--- src/rtl/matrix_mac_if.sv ---
// rtl/matrix_mac_if.sv - handshake/bus bundle for the 2x2 matrix MAC controller
interface matrix_mac_if #(
  parameter int EW = 4
) ();
  logic            in_valid;
  logic [4*EW-1:0] in_data;
  logic            in_ready;
  logic            out_valid;
  logic            out_ready;
  logic [4*EW-1:0] out_trans;
  logic [4*EW-1:0] out_res;
  logic            busy;
  logic [7:0]      done_cnt;

  modport slave (
    input  in_valid, in_data, out_ready,
    output in_ready, out_valid, out_trans, out_res, busy, done_cnt
  );

  modport master (
    output in_valid, in_data, out_ready,
    input  in_ready, out_valid, out_trans, out_res, busy, done_cnt
  );
endinterface

--- src/rtl/matrix_mac_ctrl.sv ---
// rtl/matrix_mac_ctrl.sv - computes transpose(A) and A x transpose(A) with one shared multiplier
module matrix_mac_ctrl #(
  parameter int EW = 4
) (
  input logic          clk,
  input logic          rst,
  matrix_mac_if.slave  bus
);

  typedef enum logic [1:0] {IDLE, CALC, DONE} state_t;

  state_t                    state, state_nx;
  logic [1:0][1:0][EW-1:0]   a_m;
  logic [1:0][1:0][EW-1:0]   res_m;
  logic [EW-1:0]             acc;
  logic [2:0]                step;
  logic [4*EW-1:0]           trans_q;
  logic [7:0]                done_q;
  logic                      in_ready_c;
  logic                      out_valid_c;

  // step counter decodes the element being built: res[i][j] += A[i][k]*A[j][k]
  logic          idx_i, idx_j, idx_k;
  logic [EW-1:0] mul_a, mul_b;
  logic [2*EW-1:0] prod;
  logic [EW-1:0] sum;

  assign idx_i = step[2];
  assign idx_j = step[1];
  assign idx_k = step[0];
  assign mul_a = a_m[idx_i][idx_k];
  assign mul_b = a_m[idx_j][idx_k];
  assign prod  = {{EW{1'b0}}, mul_a} * {{EW{1'b0}}, mul_b};
  assign sum   = acc + prod[EW-1:0];

  // state register
  always_ff @(posedge clk or posedge rst) begin
    if (rst) state <= IDLE;
    else     state <= state_nx;
  end

  // next-state and handshake outputs; handshake-out edge returns to IDLE only, never accepts
  always_comb begin
    state_nx    = state;
    in_ready_c  = 1'b0;
    out_valid_c = 1'b0;
    case (state)
      IDLE: begin
        in_ready_c = 1'b1;
        if (bus.in_valid) state_nx = CALC;
      end
      CALC: begin
        if (step == 3'd7) state_nx = DONE;
      end
      DONE: begin
        out_valid_c = 1'b1;
        if (bus.out_ready) state_nx = IDLE;
      end
      default: state_nx = IDLE;
    endcase
  end

  // datapath: capture on accept, one MAC per CALC cycle, count output handshakes
  always_ff @(posedge clk or posedge rst) begin
    if (rst) begin
      a_m     <= '0;
      res_m   <= '0;
      acc     <= '0;
      step    <= '0;
      trans_q <= '0;
      done_q  <= '0;
    end else begin
      case (state)
        IDLE: begin
          if (bus.in_valid) begin
            a_m[0][0] <= bus.in_data[4*EW-1 -: EW];
            a_m[0][1] <= bus.in_data[3*EW-1 -: EW];
            a_m[1][0] <= bus.in_data[2*EW-1 -: EW];
            a_m[1][1] <= bus.in_data[EW-1:0];
            trans_q   <= {bus.in_data[4*EW-1 -: EW], bus.in_data[2*EW-1 -: EW],
                          bus.in_data[3*EW-1 -: EW], bus.in_data[EW-1:0]};
            res_m     <= '0;
            acc       <= '0;
            step      <= '0;
          end
        end
        CALC: begin
          if (idx_k) begin
            res_m[idx_i][idx_j] <= sum;
            acc                 <= '0;
          end else begin
            acc <= sum;
          end
          step <= step + 3'd1;
        end
        DONE: begin
          if (bus.out_ready) done_q <= done_q + 8'd1;
        end
        default: ;
      endcase
    end
  end

  assign bus.in_ready  = in_ready_c;
  assign bus.out_valid = out_valid_c;
  assign bus.busy      = ~in_ready_c;
  assign bus.out_trans = trans_q;
  assign bus.out_res   = {res_m[0][0], res_m[0][1], res_m[1][0], res_m[1][1]};
  assign bus.done_cnt  = done_q;

endmodule

--- src/flat_wrapper.sv ---
// flat-port wrapper written by rule: the top's interface ports become plain ports
module matrix_mac_ctrl_flat 
#(
  parameter int EW = 4
)
  (clk, rst, bus_in_valid, bus_in_data, bus_out_ready, bus_in_ready, bus_out_valid, bus_out_trans, bus_out_res, bus_busy, bus_done_cnt);
  matrix_mac_if #(.EW(EW)) bus_i ();
  input logic clk;
  input logic rst;
  input wire logic [$bits(bus_i.in_valid)-1:0] bus_in_valid;
  input wire logic [$bits(bus_i.in_data)-1:0] bus_in_data;
  input wire logic [$bits(bus_i.out_ready)-1:0] bus_out_ready;
  output wire logic [$bits(bus_i.in_ready)-1:0] bus_in_ready;
  output wire logic [$bits(bus_i.out_valid)-1:0] bus_out_valid;
  output wire logic [$bits(bus_i.out_trans)-1:0] bus_out_trans;
  output wire logic [$bits(bus_i.out_res)-1:0] bus_out_res;
  output wire logic [$bits(bus_i.busy)-1:0] bus_busy;
  output wire logic [$bits(bus_i.done_cnt)-1:0] bus_done_cnt;
  assign bus_i.in_valid = bus_in_valid;
  assign bus_i.in_data = bus_in_data;
  assign bus_i.out_ready = bus_out_ready;
  assign bus_in_ready = bus_i.in_ready;
  assign bus_out_valid = bus_i.out_valid;
  assign bus_out_trans = bus_i.out_trans;
  assign bus_out_res = bus_i.out_res;
  assign bus_busy = bus_i.busy;
  assign bus_done_cnt = bus_i.done_cnt;
  matrix_mac_ctrl #(.EW(EW)) u_core (.clk(clk), .rst(rst), .bus(bus_i));
endmodule
--- config.mk ---
export PLATFORM = asap7
export DESIGN_NAME = matrix_mac_ctrl_flat
export DESIGN_NICKNAME = d
export VERILOG_FILES = /design/src/rtl/matrix_mac_if.sv /design/src/rtl/matrix_mac_ctrl.sv /design/src/flat_wrapper.sv
export SDC_FILE = /design/constraint.sdc
export NUM_CORES = 1
export LEC_CHECK = 0
export ABC_AREA = 1
export BUFFER_PORTS_ARGS = -buffer_cell BUFx2_ASAP7_75t_R
export CAP_MARGIN = 20
export CORE_ASPECT_RATIO = 2
export CORE_MARGIN = 1
export CORE_UTILIZATION = 25
export CORNER = WC
export CTS_BUF_LIST = BUFx16f_ASAP7_75t_R
export DETAILED_ROUTE_END_ITERATION = 10
export HOLD_SLACK_MARGIN = 6.0
export PLACE_DENSITY = 0.57
export RECOVER_POWER = 50
export SLEW_MARGIN = 20
export SYNTH_ARGS = -nofsm -noshare
export SYNTH_HDL_FRONTEND = slang
export SYNTH_SLANG_ARGS = --single-unit
export TNS_END_PERCENT = 10
--- constraint.sdc ---
# times in ps, capacitances in fF
create_clock -name clk -period 780 [get_ports clk]
set_clock_uncertainty 10 [all_clocks]
set_input_delay 39 -clock clk [delete_from_list [all_inputs] [get_ports clk]]
set_output_delay 39 -clock clk [all_outputs]
set_load 1 [all_outputs]
==> results of run 1 <==
-- power by group --
group	switching, mW	internal (mW)	total (mW)
registers	0.0178	0.0804	0.0983
logic	0.187	0.149	0.337
clock network	0.0236	0.0361	0.0597
total	0.228	0.266	0.495
-- critical path: cells and delay by family, from the launching register on --
| family | cells | cell delay (ps) |
|---|---|---|
| DFF | 1 | 113 |
| and+or+nand+nor | 5 | 124 |
| adders and majority gates | 2 | 113 |
| AOI/OAI and AO/OA | 2 | 88 |
| buffers and inverters | 2 | 75 |
| xor gates and xnor gates | 5 | 222 |
-- worst max path at each step --
stage                                     from                           endpoint  slack [ps]  cells after the start
finish              u_core.step[2]$_DFFE_PP0P_  u_core.bus.out_res[3]$_DFFE_PP0P_         0.7                     16
floorplan           u_core.step[2]$_DFFE_PP0P_  u_core.bus.out_res[3]$_DFFE_PP0P_          -1                     16
global route        u_core.step[2]$_DFFE_PP0P_  u_core.bus.out_res[3]$_DFFE_PP0P_         -30                     16
CTS                 u_core.step[0]$_DFFE_PP0P_  u_core.bus.out_res[3]$_DFFE_PP0P_          -3                     17
detailed placement  u_core.step[2]$_DFFE_PP0P_  u_core.bus.out_res[3]$_DFFE_PP0P_         -13                     16
global placement    u_core.step[2]$_DFFE_PP0P_  u_core.bus.out_res[3]$_DFFE_PP0P_        -0.5                     16
-- synthesized netlist by cell type --
library cell  count
AND2x2           10
AND3x1            9
AO21x1           29
AO22x1            5
AO32x1            6
AOI21x1           7
AOI22x1           1
BUFx12f           3
BUFx2            10
BUFx4f            1
BUFx6f            2
DFFASRHQNx1      49
FAx1              2
INVx1            61
INVx2             1
INVx3             1
INVx4             1
INVx6             1
NAND2x1          24
NAND2x2          10
NAND3x1           1
NOR2x1           52
NOR2x2            4
NOR3x1            1
NOR3x2            1
OA21x2            1
OAI21x1          23
OAI22x1           5
OR2x2             1
OR3x1             1
TIEHIx1           1
XNOR2x1           2
XNOR2x2           2
XOR2x2           17
-- stage by stage --
| stage | setup TNS, ps | power, mW | hold slack [ps] | util [%] | cell area (um2) |
|---|---|---|---|---|---|
| global placement | -0.512 | 0.416 | 64.0 | 31.3 | 57.8 |
| finish | 0 | 0.495 | 14.1 | 34.1 | 62.9 |
| global route | -129 | 0.517 | 14.6 | 34.1 | 62.9 |
| CTS | -4.42 | 0.486 | 10.8 | 33.4 | 61.5 |
| floorplan | -4.53 | 0.364 | 39.6 | - | 49.0 |
| detailed placement | -46.8 | 0.419 | 64.7 | 31.3 | 57.8 |
-- state kept, by name, summed over array words and instances, names as in the netlist --
signal                count
u_core.bus.out_res       16
u_core.state              2
u_core.step               3
u_core.acc                4
u_core.bus.out_trans     15
u_core.a_m                1
u_core.bus.done_cnt       8
-- cells by family after synthesis --
kind of cell | share of synthesized area (%)
DFF | 39.6
other | 0.0933
buffers and inverters | 10.5
adders and majority gates | 0.871
AOI/OAI and AO/OA | 17.9
xor gates and xnor gates | 7.25
and+or+nand+nor | 23.8
-- final cells by class --
class	instances	area [um2]
fillers	911	121
multi-input cells	214	23.6
flip-flops and latches	49	18.6
repair buffers	119	9.33
well taps	142	4.14
inverters	65	3.02
tie cells	49	2.14
clock buffers	5	1.60
clock inverters	3	0.467
-- timing repair --
item / 4_1_cts / 5_1_grt
hold endpoints to repair: 33 / 0
pin swaps: 3 / 10
gates resized for setup: 2 / 9
setup endpoints to repair: 5 / 5
setup buffers: 4 / 9
gates cloned: 0 / 0
hold buffers: 17 / 0
-- layer usage --
metal  track usage (%)  routed length (um)  vias to the layer above
M5                2.32                  46                        0
M7                   0                   0                        -
M1                   -                   -                     1324
M4                1.05                  39                       46
M2                8.40                 296                     1779
M6                   0                   0                        0
M3                12.0                 594                      108
==> results.md, run 1 <==
- Crit-path slowest cell: DFFASRHQNx1
- Boundary pin count: 63
- Final wirelength: 976 um
- Hold Path Sink: u_core.state[1]$_DFFE_PP0P_
- Avg WL per Cell: 1.51 um
- Residual DRC count: 0
- Worst hold stages: 3
- GRT Residual Overflow: 0
- Max_cap viols: 0
- Clk sinks: 49
- Num CTS Buffers: 5
- CP max stage delay: 113 ps
- RePlAce Congestion: 0.529
- Slew headroom: 27.6%
- Layout area overhead: 34.2%
- Clk Tree Root Cell: BUFx16f
- Vias per cell: 5.04
- Fmax: 1280 MHz
- Layout cell share with drive strength beyond 1: 36.3%
- Core area: 184 um2
- Clock transition at path regs: 18 ps
- H-tree levels: 2
- Max-slew violation count: 0
- Later-pin clock latency in the skew report: 58 ps
- Final worst slack: 0.739 ps
- Placed cells: 606
- RR Startpoint: u_core.step[2]$_DFFE_PP0P_
- R2R depth: 16
- Ant. Diodes: 0
- Commonest non-fill, non-tap cell in the layout: BUFx2
- Max IR drop VDD: 2.08 mV
- Yosys top cell area share: 39.6%
- Worst Min Path Start: bus_out_ready
- Most frequent cells in the layout: 108 x BUFx2, 61 x INVx1, 49 x DFFASRHQNx1, 49 x TIEHIx1, 47 x NOR2x1
- Count of cell types in the netlist: 34
- Yosys warns: 1
- Hold Fails Final Rpt: 0
- Detail Route Antenna Nets: 0
- Crit Path Category: reg -> reg
- R2R Path End: u_core.bus.out_res[3]$_DFFE_PP0P_
- P_leak: 620 nW
- Initial core utilization: 25.4%
- Global-route wire length before repair: 1580 um
- Die Span Y: 21.4 um
- HPWL after detailed placement: 820 um
- Worst min path class: in -> reg
- Total Routing Usage GR: 4.97%
- Vias in the first global route: 3305
- DR iter-0 viols: 67
- Final net count: 525
- Setup WS pre-CTS: -13.1 ps
- Largest net degree at the start of global routing: 37
- Most used cell, CP: XOR2x2
- Minimum clock period: 779 ps
- Post-synthesis sequential area ratio: 39.6%
- Avg Inst Size Synth: 0.136 um2
- CTS Buffer Depth: 2
- Status: completed
- Port bufs: 62
- Final setup viols: 0
- Site Rows: 71
- Yosys reg bits: 49
- Pre-antenna DRT Iters: 3
- Most area-consuming cells after synthesis: DFFASRHQNx1 40%, NOR2x1 9.7%, XOR2x2 5.8%, OAI21x1 5.7%, INVx1 5.7%
- Critical Path RT: 796 ps
- Least-Margin Pin Slew: 232 ps
- Fin cells: 646
- Worst path cell trace: INVx3, NOR2x2, NOR2x1, NOR2x1, NAND2x2, XNOR2x1, XOR2x2, FAx1, INVx1, FAx1, XOR2x2, XOR2x2, XNOR2x1, AOI21x1, OAI21x1, NAND2x2
- Critical Path Start Type: flop
- Syn Inst Count: 345
- DR vias: 3257
- Cell taking the most area after synthesis: DFFASRHQNx1
- Pwr Density: 7870 mW/mm2
- Crit path max fanout: 6
- Die Wd: 11.7 um
- Unrepaired setup endpoints after global routing: yes
- CTS tree: built
- WP data arrival: 795 ps
- Mapped cell area: 46.9 um2
- Reg2Reg Setup Slack: 0.7 ps
- Die footprint: 249 um2
- Critical Path End Type: flop
- Final period utilization: 99.9%
(Power assumes the default switching activity.)
==> inputs of run 2 (changes only) <==
--- a/config.mk
+++ b/config.mk
@@ -10,12 +10,12 @@
 export CAP_MARGIN = 20
 export CORE_ASPECT_RATIO = 2
 export CORE_MARGIN = 1
-export CORE_UTILIZATION = 25
+export CORE_UTILIZATION = 40
 export CORNER = WC
 export CTS_BUF_LIST = BUFx16f_ASAP7_75t_R
 export DETAILED_ROUTE_END_ITERATION = 10
 export HOLD_SLACK_MARGIN = 6.0
-export PLACE_DENSITY = 0.57
+export PLACE_DENSITY = 0.76
 export RECOVER_POWER = 50
 export SLEW_MARGIN = 20
 export SYNTH_ARGS = -nofsm -noshare
==> results.md, run 2 (synthesized netlist as in run 1, its figures left out) <==
- Total Routing Usage GR: 7.12% (+2.1 points)
- Avg WL per Cell: 1.50 um (-0.83%)
- DR vias: 3317 (+1.8%)
- Worst path cell trace: INVx3, NOR2x2, NOR2x2, NOR2x2, BUFx2, NAND2x1, XNOR2x2, XOR2x2, AND3x2, FAx1, XOR2x2, XOR2x2, XNOR2x1, AOI21x1, OAI21x1, NAND2x2
- Critical Path Start Type: flop
- Die Span Y: 17.3 um (-19%)
- Setup_tns: 0 ps (unchanged)
- Power consumption: 490 uW (-0.85%)
- Num CTS Buffers: 5 (unchanged)
- Die Wd: 9.65 um (-17%)
- WP data arrival: 793 ps (-2 ps)
- Critical Path End Type: flop
- P_leak: 614 nW (-1.1%)
- Clock transition at path regs: 18 ps (about the same)
- Hold Fails Final Rpt: 0 (unchanged)
- Max-slew violation count: 27 (+27)
- Site Rows: 56 (-21%)
- Port bufs: 62 (unchanged)
- Sequential Area: 18.6 um2 (unchanged)
- Max IR drop VDD: 2.71 mV (+30%)
- Layout cell share with drive strength beyond 1: 35.6% (-0.71 points)
- Delay-heaviest family, CP: XOR/XNOR gates
- RePlAce Congestion: 0.539 (+1.8%)
- Detail Route Antenna Nets: 0 (unchanged)
- Area of the multi-input gates: 23.6 um2 (-0.25%)
- Ant. Diodes: 0 (unchanged)
- Max_cap viols: 0 (unchanged)
- HPWL after detailed placement: 729 um (-11%)
- Later-pin clock latency in the skew report: 58 ps (about the same)
- Crit-path slowest cell: DFFASRHQNx1
- Crit path max fanout: 6 (unchanged)
- CP bufs+invs: 2 (unchanged)
- Final setup viols: 0 (unchanged)
- Final period utilization: 99.6% (-0.27 points)
- Minimum clock period: 777 ps (-2.08 ps)
- Vias per cell: 5.42 (+7.5%)
- Max reg flops: 16 (unchanged)
- Setup WS pre-CTS: -15.8 ps (-2.63 ps)
- Pwr Density: 7980 mW/mm2 (+1.4%)
- CP max stage delay: 113 ps (about the same)
- Hold Slack: 15.0 ps (+0.926 ps)
- FILL cells: 587 (-36%)
- Fmax: 1290 MHz (+0.27%)
- DR iter-0 viols: 37 (-45%)
- Clk Tree Root Cell: BUFx16f
- CTS tree: built
- Vias in the first global route: 3350 (+1.4%)
- Final Core Density: 53.4% (+19 points)
- Core area: 115 um2 (-38%)
- Critical Path RT: 796 ps (about the same)
- Routed M3 length: 543 um (-8.6%)
- Crit Path Category: reg -> reg
- GRT Residual Overflow: 0 (unchanged)
- Clk sinks: 49 (unchanged)
- Die footprint: 167 um2 (-33%)
- Pre-antenna DRT Iters: 3 (unchanged)
- Layout area overhead: 31.2%
- Status: finished, violations left
- H-tree levels: 2 (unchanged)
- Most frequent cells in the layout: 107 x BUFx2, 61 x INVx1, 49 x DFFASRHQNx1, 49 x TIEHIx1, 48 x NOR2x1
- Unrepaired setup endpoints after global routing: yes
- Commonest non-fill, non-tap cell in the layout: BUFx2
- Final net count: 521 (-0.76%)
- Residual DRC count: 0 (unchanged)
- Failing checks: max-slew violations
- Boundary pin count: 63 (unchanged)
- Initial core utilization: 40.7% (+15 points)
- DRT M2 WL: 285 um (-3.7%)
- Largest net degree at the start of global routing: 37 (unchanged)
- Least-Margin Pin Slew: 342 ps (+111 ps)
- Worst min path class: in -> reg
- Final wirelength: 917 um (-6.0%)
- CTS Buffer Depth: 2 (unchanged)
- Slew headroom: -6.97% (-35 points)
- Global-route wire length before repair: 1520 um (-3.6%)
- Final worst slack: 2.82 ps (+2.08 ps)
- Routed length on M4: 44 um (+13%)
run 2: path summary, 6_finish.rpt:
| check | endpoint | start | cells past startpoint | slack [ps] |
|---|---|---|---|---|
| max | u_core.bus.out_res[15]$_DFFE_PP0P_ | u_core.step[2]$_DFFE_PP0P_ | 16 | 3 |
| min | u_core.state[1]$_DFFE_PP0P_ | bus_out_ready | 3 | 15 |
| max reg2reg | u_core.bus.out_res[15]$_DFFE_PP0P_ | u_core.step[2]$_DFFE_PP0P_ | 16 | 3 |
| min reg2reg | u_core.acc[1]$_DFFE_PP0P_ | u_core.acc[1]$_DFFE_PP0P_ | 1 | 76 |
| max in group asynchronous | u_core.bus.out_res[4]$_DFFE_PP0P_ | rst | 3 | 484 |
| min in group asynchronous | u_core.bus.out_trans[5]$_DFFE_PP0P_ | rst | 2 | 64 |
run 2: power by group:
part / total [mW] / switching (mW) / internal (mW)
registers: 0.0974 / 0.0169 / 0.0805
clock network: 0.0608 / 0.0242 / 0.0365
logic: 0.332 / 0.186 / 0.146
run 2: tightest hold or removal path: cells and delay by family:
family	cells	cell delay (ps)
buf+inv	2	33
compound gates	1	31
run 2: metrics by stage:
stage	cell area [um2]	cells
global route	61.5	612
CTS	60.7	607
floorplan	49.0	393
finish	61.5	612
global placement	56.5	572
detailed placement	56.5	572
run 2: per-layer routing:
layer,global-route usage [%],share of wire (%)
M7,0,0
M6,0,0
M5,2.97,4.7
M4,1.36,4.8
M3,16.7,59
M2,13.1,31
run 2: cell type report:
class	count	share of cell area (%)
clock buffers	5	2.61
clock inverters	3	0.498
inverters	65	4.93
multi-input cells	214	38.3
flip-flops and latches	49	30.2
well taps	112	5.31
tie cells	49	3.49
repair buffers	115	14.6
run 2: repair_timing:
item / CTS / global route
hold endpoints to repair: 16 / 0
resized for setup: 7 / 4
hold buffers: 16 / 0
setup buffers: 11 / 3
pin swaps: 14 / 7
endpoints found under the setup margin: 5 / 5
==> inputs of run 3 (changes only) <==
--- a/config.mk
+++ b/config.mk
@@ -10,12 +10,13 @@
 export CAP_MARGIN = 20
 export CORE_ASPECT_RATIO = 2
 export CORE_MARGIN = 1
-export CORE_UTILIZATION = 40
+export CORE_UTILIZATION = 50
 export CORNER = WC
 export CTS_BUF_LIST = BUFx16f_ASAP7_75t_R
 export DETAILED_ROUTE_END_ITERATION = 10
+export GPL_ROUTABILITY_DRIVEN = 0
 export HOLD_SLACK_MARGIN = 6.0
-export PLACE_DENSITY = 0.76
+export PLACE_DENSITY = 0.88
 export RECOVER_POWER = 50
 export SLEW_MARGIN = 20
 export SYNTH_ARGS = -nofsm -noshare
==> results.md, run 3 (synthesized netlist as in run 1, its figures left out) <==
- Site Rows: 50 (-11%)
- Clock transition at path regs: 18 ps (about the same)
- R2R depth: 16 (unchanged)
- Least-Margin Pin Slew: 398 ps (+55.8 ps)
- Global-route wire length before repair: 1500 um (-1.1%)
- Most frequent cells in the layout: 98 x BUFx2, 61 x INVx1, 49 x DFFASRHQNx1, 49 x TIEHIx1, 47 x NOR2x1
- Layout cell share with drive strength beyond 1: 34.4% (-1.2 points)
- Crit path max fanout: 7 (+1)
- Critical Path End Type: flop
- Pre-antenna DRT Iters: 2 (-1)
- Max IR drop VDD: 2.21 mV (-18%)
- Delay-heaviest family, CP: XOR/XNOR gates
- Vias in the first global route: 3270 (-2.4%)
- Final net count: 510 (-2.1%)
- Setup_tns: -20.1 ps (-20.1 ps)
- CTS tree: built
- CP bufs+invs: 2 (unchanged)
- Reg2Reg Setup Slack: -5 ps (-7 ps)
- Most used cell, CP: XOR2x2
- Worst path cell trace: BUFx6f, OAI21x1, NOR2x2, NOR2x2, NAND2x2, XNOR2x1, XOR2x2, FAx1, INVx1, FAx1, XOR2x2, XOR2x2, XOR2x2, NOR3x2, OAI21x1, NAND2x2
- Max_cap viols: 0 (unchanged)
- Crit-path slowest cell: DFFASRHQNx1
- Total Routing Usage GR: 8.50% (+1.4 points)
- Critical Path RT: 795 ps (about the same)
- Sequential power share: 20.6% (+0.7 points)
- DR vias: 3326 (+0.27%)
- Int Pwr: 256 uW (-2.6%)
- Switching power: 225 uW (-0.73%)
- CP max stage delay: 117 ps (+4 ps)
- Ant. Diodes: 0 (unchanged)
- RR Startpoint: u_core.step[2]$_DFFE_PP0P_
- Minimum clock period: 785 ps (+7.48 ps)
- Hold Slack: 13.6 ps (-1.46 ps)
- DP Area: 56.0 um2 (-0.88%)
- Unrepaired setup endpoints after global routing: yes
- Die footprint: 139 um2 (-17%)
- Final worst slack: -4.66 ps (-7.48 ps)
- Commonest non-fill, non-tap cell in the layout: BUFx2
- Final wirelength: 903 um (-1.5%)
- CTS Buffer Depth: 2 (unchanged)
- Max reg flops: 16 (unchanged)
- Final setup viols: 5 (+5)
- Die Span Y: 15.7 um (-9.3%)
- Slew headroom: -24.4% (-17 points)
- Vias per cell: 5.65 (+4.2%)
- Detail Route Antenna Nets: 0 (unchanged)
- WP data arrival: 800 ps (+6 ps)
- Clk pwr share: 12.5% (about the same)
- GRT Residual Overflow: 0 (unchanged)
- Layout area overhead: 28.9%
- Hold Path Sink: u_core.state[1]$_DFFE_PP0P_
- Pwr Density: 7980 mW/mm2 (about the same)
- Critical Path Start Type: flop
- Residual DRC count: 0 (unchanged)
- P_leak: 598 nW (-2.6%)
- Clk Tree Root Cell: BUFx16f
- Num CTS Buffers: 5 (unchanged)
- Final instance area: 60.4 um2 (-1.8%)
- Final period utilization: 101% (+0.96 points)
- Clk sinks: 49 (unchanged)
- Hold Fails Final Rpt: 0 (unchanged)
- Final Core Density: 65.7% (+12 points)
- Worst Min Path Start: bus_out_ready
- Fmax: 1270 MHz (-0.95%)
- Boundary pin count: 63 (unchanged)
- H-tree levels: 2 (unchanged)
- Largest net degree at the start of global routing: 37 (unchanged)
- Die Wd: 8.85 um (-8.4%)
- Sw frac: 46.7% (+0.48 points)
- Worst hold stages: 3 (unchanged)
- Avg WL per Cell: 1.53 um (+2.3%)
- Initial core utilization: 51.0% (+10 points)
- Failing checks: max-slew violations, negative setup slack
- Status: finished, violations left
- Crit Path Category: reg -> reg
- Worst min path class: in -> reg
- HPWL after detailed placement: 736 um (+0.88%)
- Combinational power share: 66.8% (-0.9 points)
- R2R Path End: u_core.bus.out_res[3]$_DFFE_PP0P_
- Max-slew violation count: 32 (+19%)
- Core area: 91.9 um2 (-20%)
- Later-pin clock latency in the skew report: 57 ps (about the same)
- DR iter-0 viols: 84 (+130%)
- Port bufs: 62 (unchanged)
run 3: cell types whose count changed in the layout (fill, tap and decap cells not counted), sizes merged:
cell     delta
INV         -1
BUF        -11
CKINVDC     +1
run 3: area by class of cell:
| cell class | instances | area [um2] |
|---|---|---|
| fillers | 423 | 31.5 |
| multi-input cells | 214 | 23.6 |
| flip-flops and latches | 49 | 18.6 |
| repair buffers | 104 | 8.02 |
| inverters | 65 | 3.00 |
| well taps | 100 | 2.92 |
| tie cells | 49 | 2.14 |
| clock buffers | 5 | 1.60 |
| clock inverters | 3 | 0.510 |
run 3: worst max path at each step:
stage | start | end | slack, ps | cells past startpoint
after floorplan | u_core.step[2]$_DFFE_PP0P_ | u_core.bus.out_res[3]$_DFFE_PP0P_ | -1 | 16
after global placement | u_core.step[2]$_DFFE_PP0P_ | u_core.bus.out_res[3]$_DFFE_PP0P_ | -9 | 16
after detailed placement | u_core.step[2]$_DFFE_PP0P_ | u_core.bus.out_res[3]$_DFFE_PP0P_ | -16 | 16
after CTS | u_core.step[2]$_DFFE_PP0P_ | u_core.bus.out_res[3]$_DFFE_PP0P_ | -3 | 16
after global routing | u_core.step[2]$_DFFE_PP0P_ | u_core.bus.out_res[7]$_DFFE_PP0P_ | -37 | 16
final | u_core.step[2]$_DFFE_PP0P_ | u_core.bus.out_res[3]$_DFFE_PP0P_ | -5 | 16
run 3: power by group through the flow:
stage | Combinational, mW | Clock, mW | Sequential [mW]
2_1_floorplan | 0.267 | 0 | 0.0976
3_3_place_gp | 0.307 | 0 | 0.0984
3_5_place_dp | 0.311 | 0 | 0.0991
4_1_cts | 0.320 | 0.0610 | 0.0994
5_1_grt | 0.337 | 0.0627 | 0.101
6_report | 0.322 | 0.0604 | 0.0995
run 3: what timing repair did:
item                                    4_1_cts  5_1_grt
endpoints found under the setup margin        5        5
endpoints found under the hold margin        16        0
setup buffers                                 5        0
pin swaps                                     9        1
resized for setup                             7        0
hold buffers                                 16        0
run 3: worst min-delay path, stage by stage:
cell    delay (ps)
BUFx2           23
INVx1           11
AO21x1          30
run 3: layer usage:
layer	share of wire [%]	up-vias	track usage [%]	wire (um)
M6	0	0	0	0
M1	-	1294	-	-
M4	7.9	41	2.46	71
M3	58	180	20.1	526
M2	29	1811	15.3	266
M7	0	-	0	0
M5	4.3	0	2.83	39
run 3: per-stage QoR:
| step | worst slack, ps | instances | power [mW] |
|---|---|---|---|
| floorplan | -1.22 | 393 | 0.364 |
| global placement | -8.64 | 558 | 0.405 |
| detailed placement | -16.1 | 558 | 0.410 |
| CTS | -3.01 | 587 | 0.480 |
| global route | -37.3 | 589 | 0.500 |
| finish | -4.66 | 589 | 0.482 |
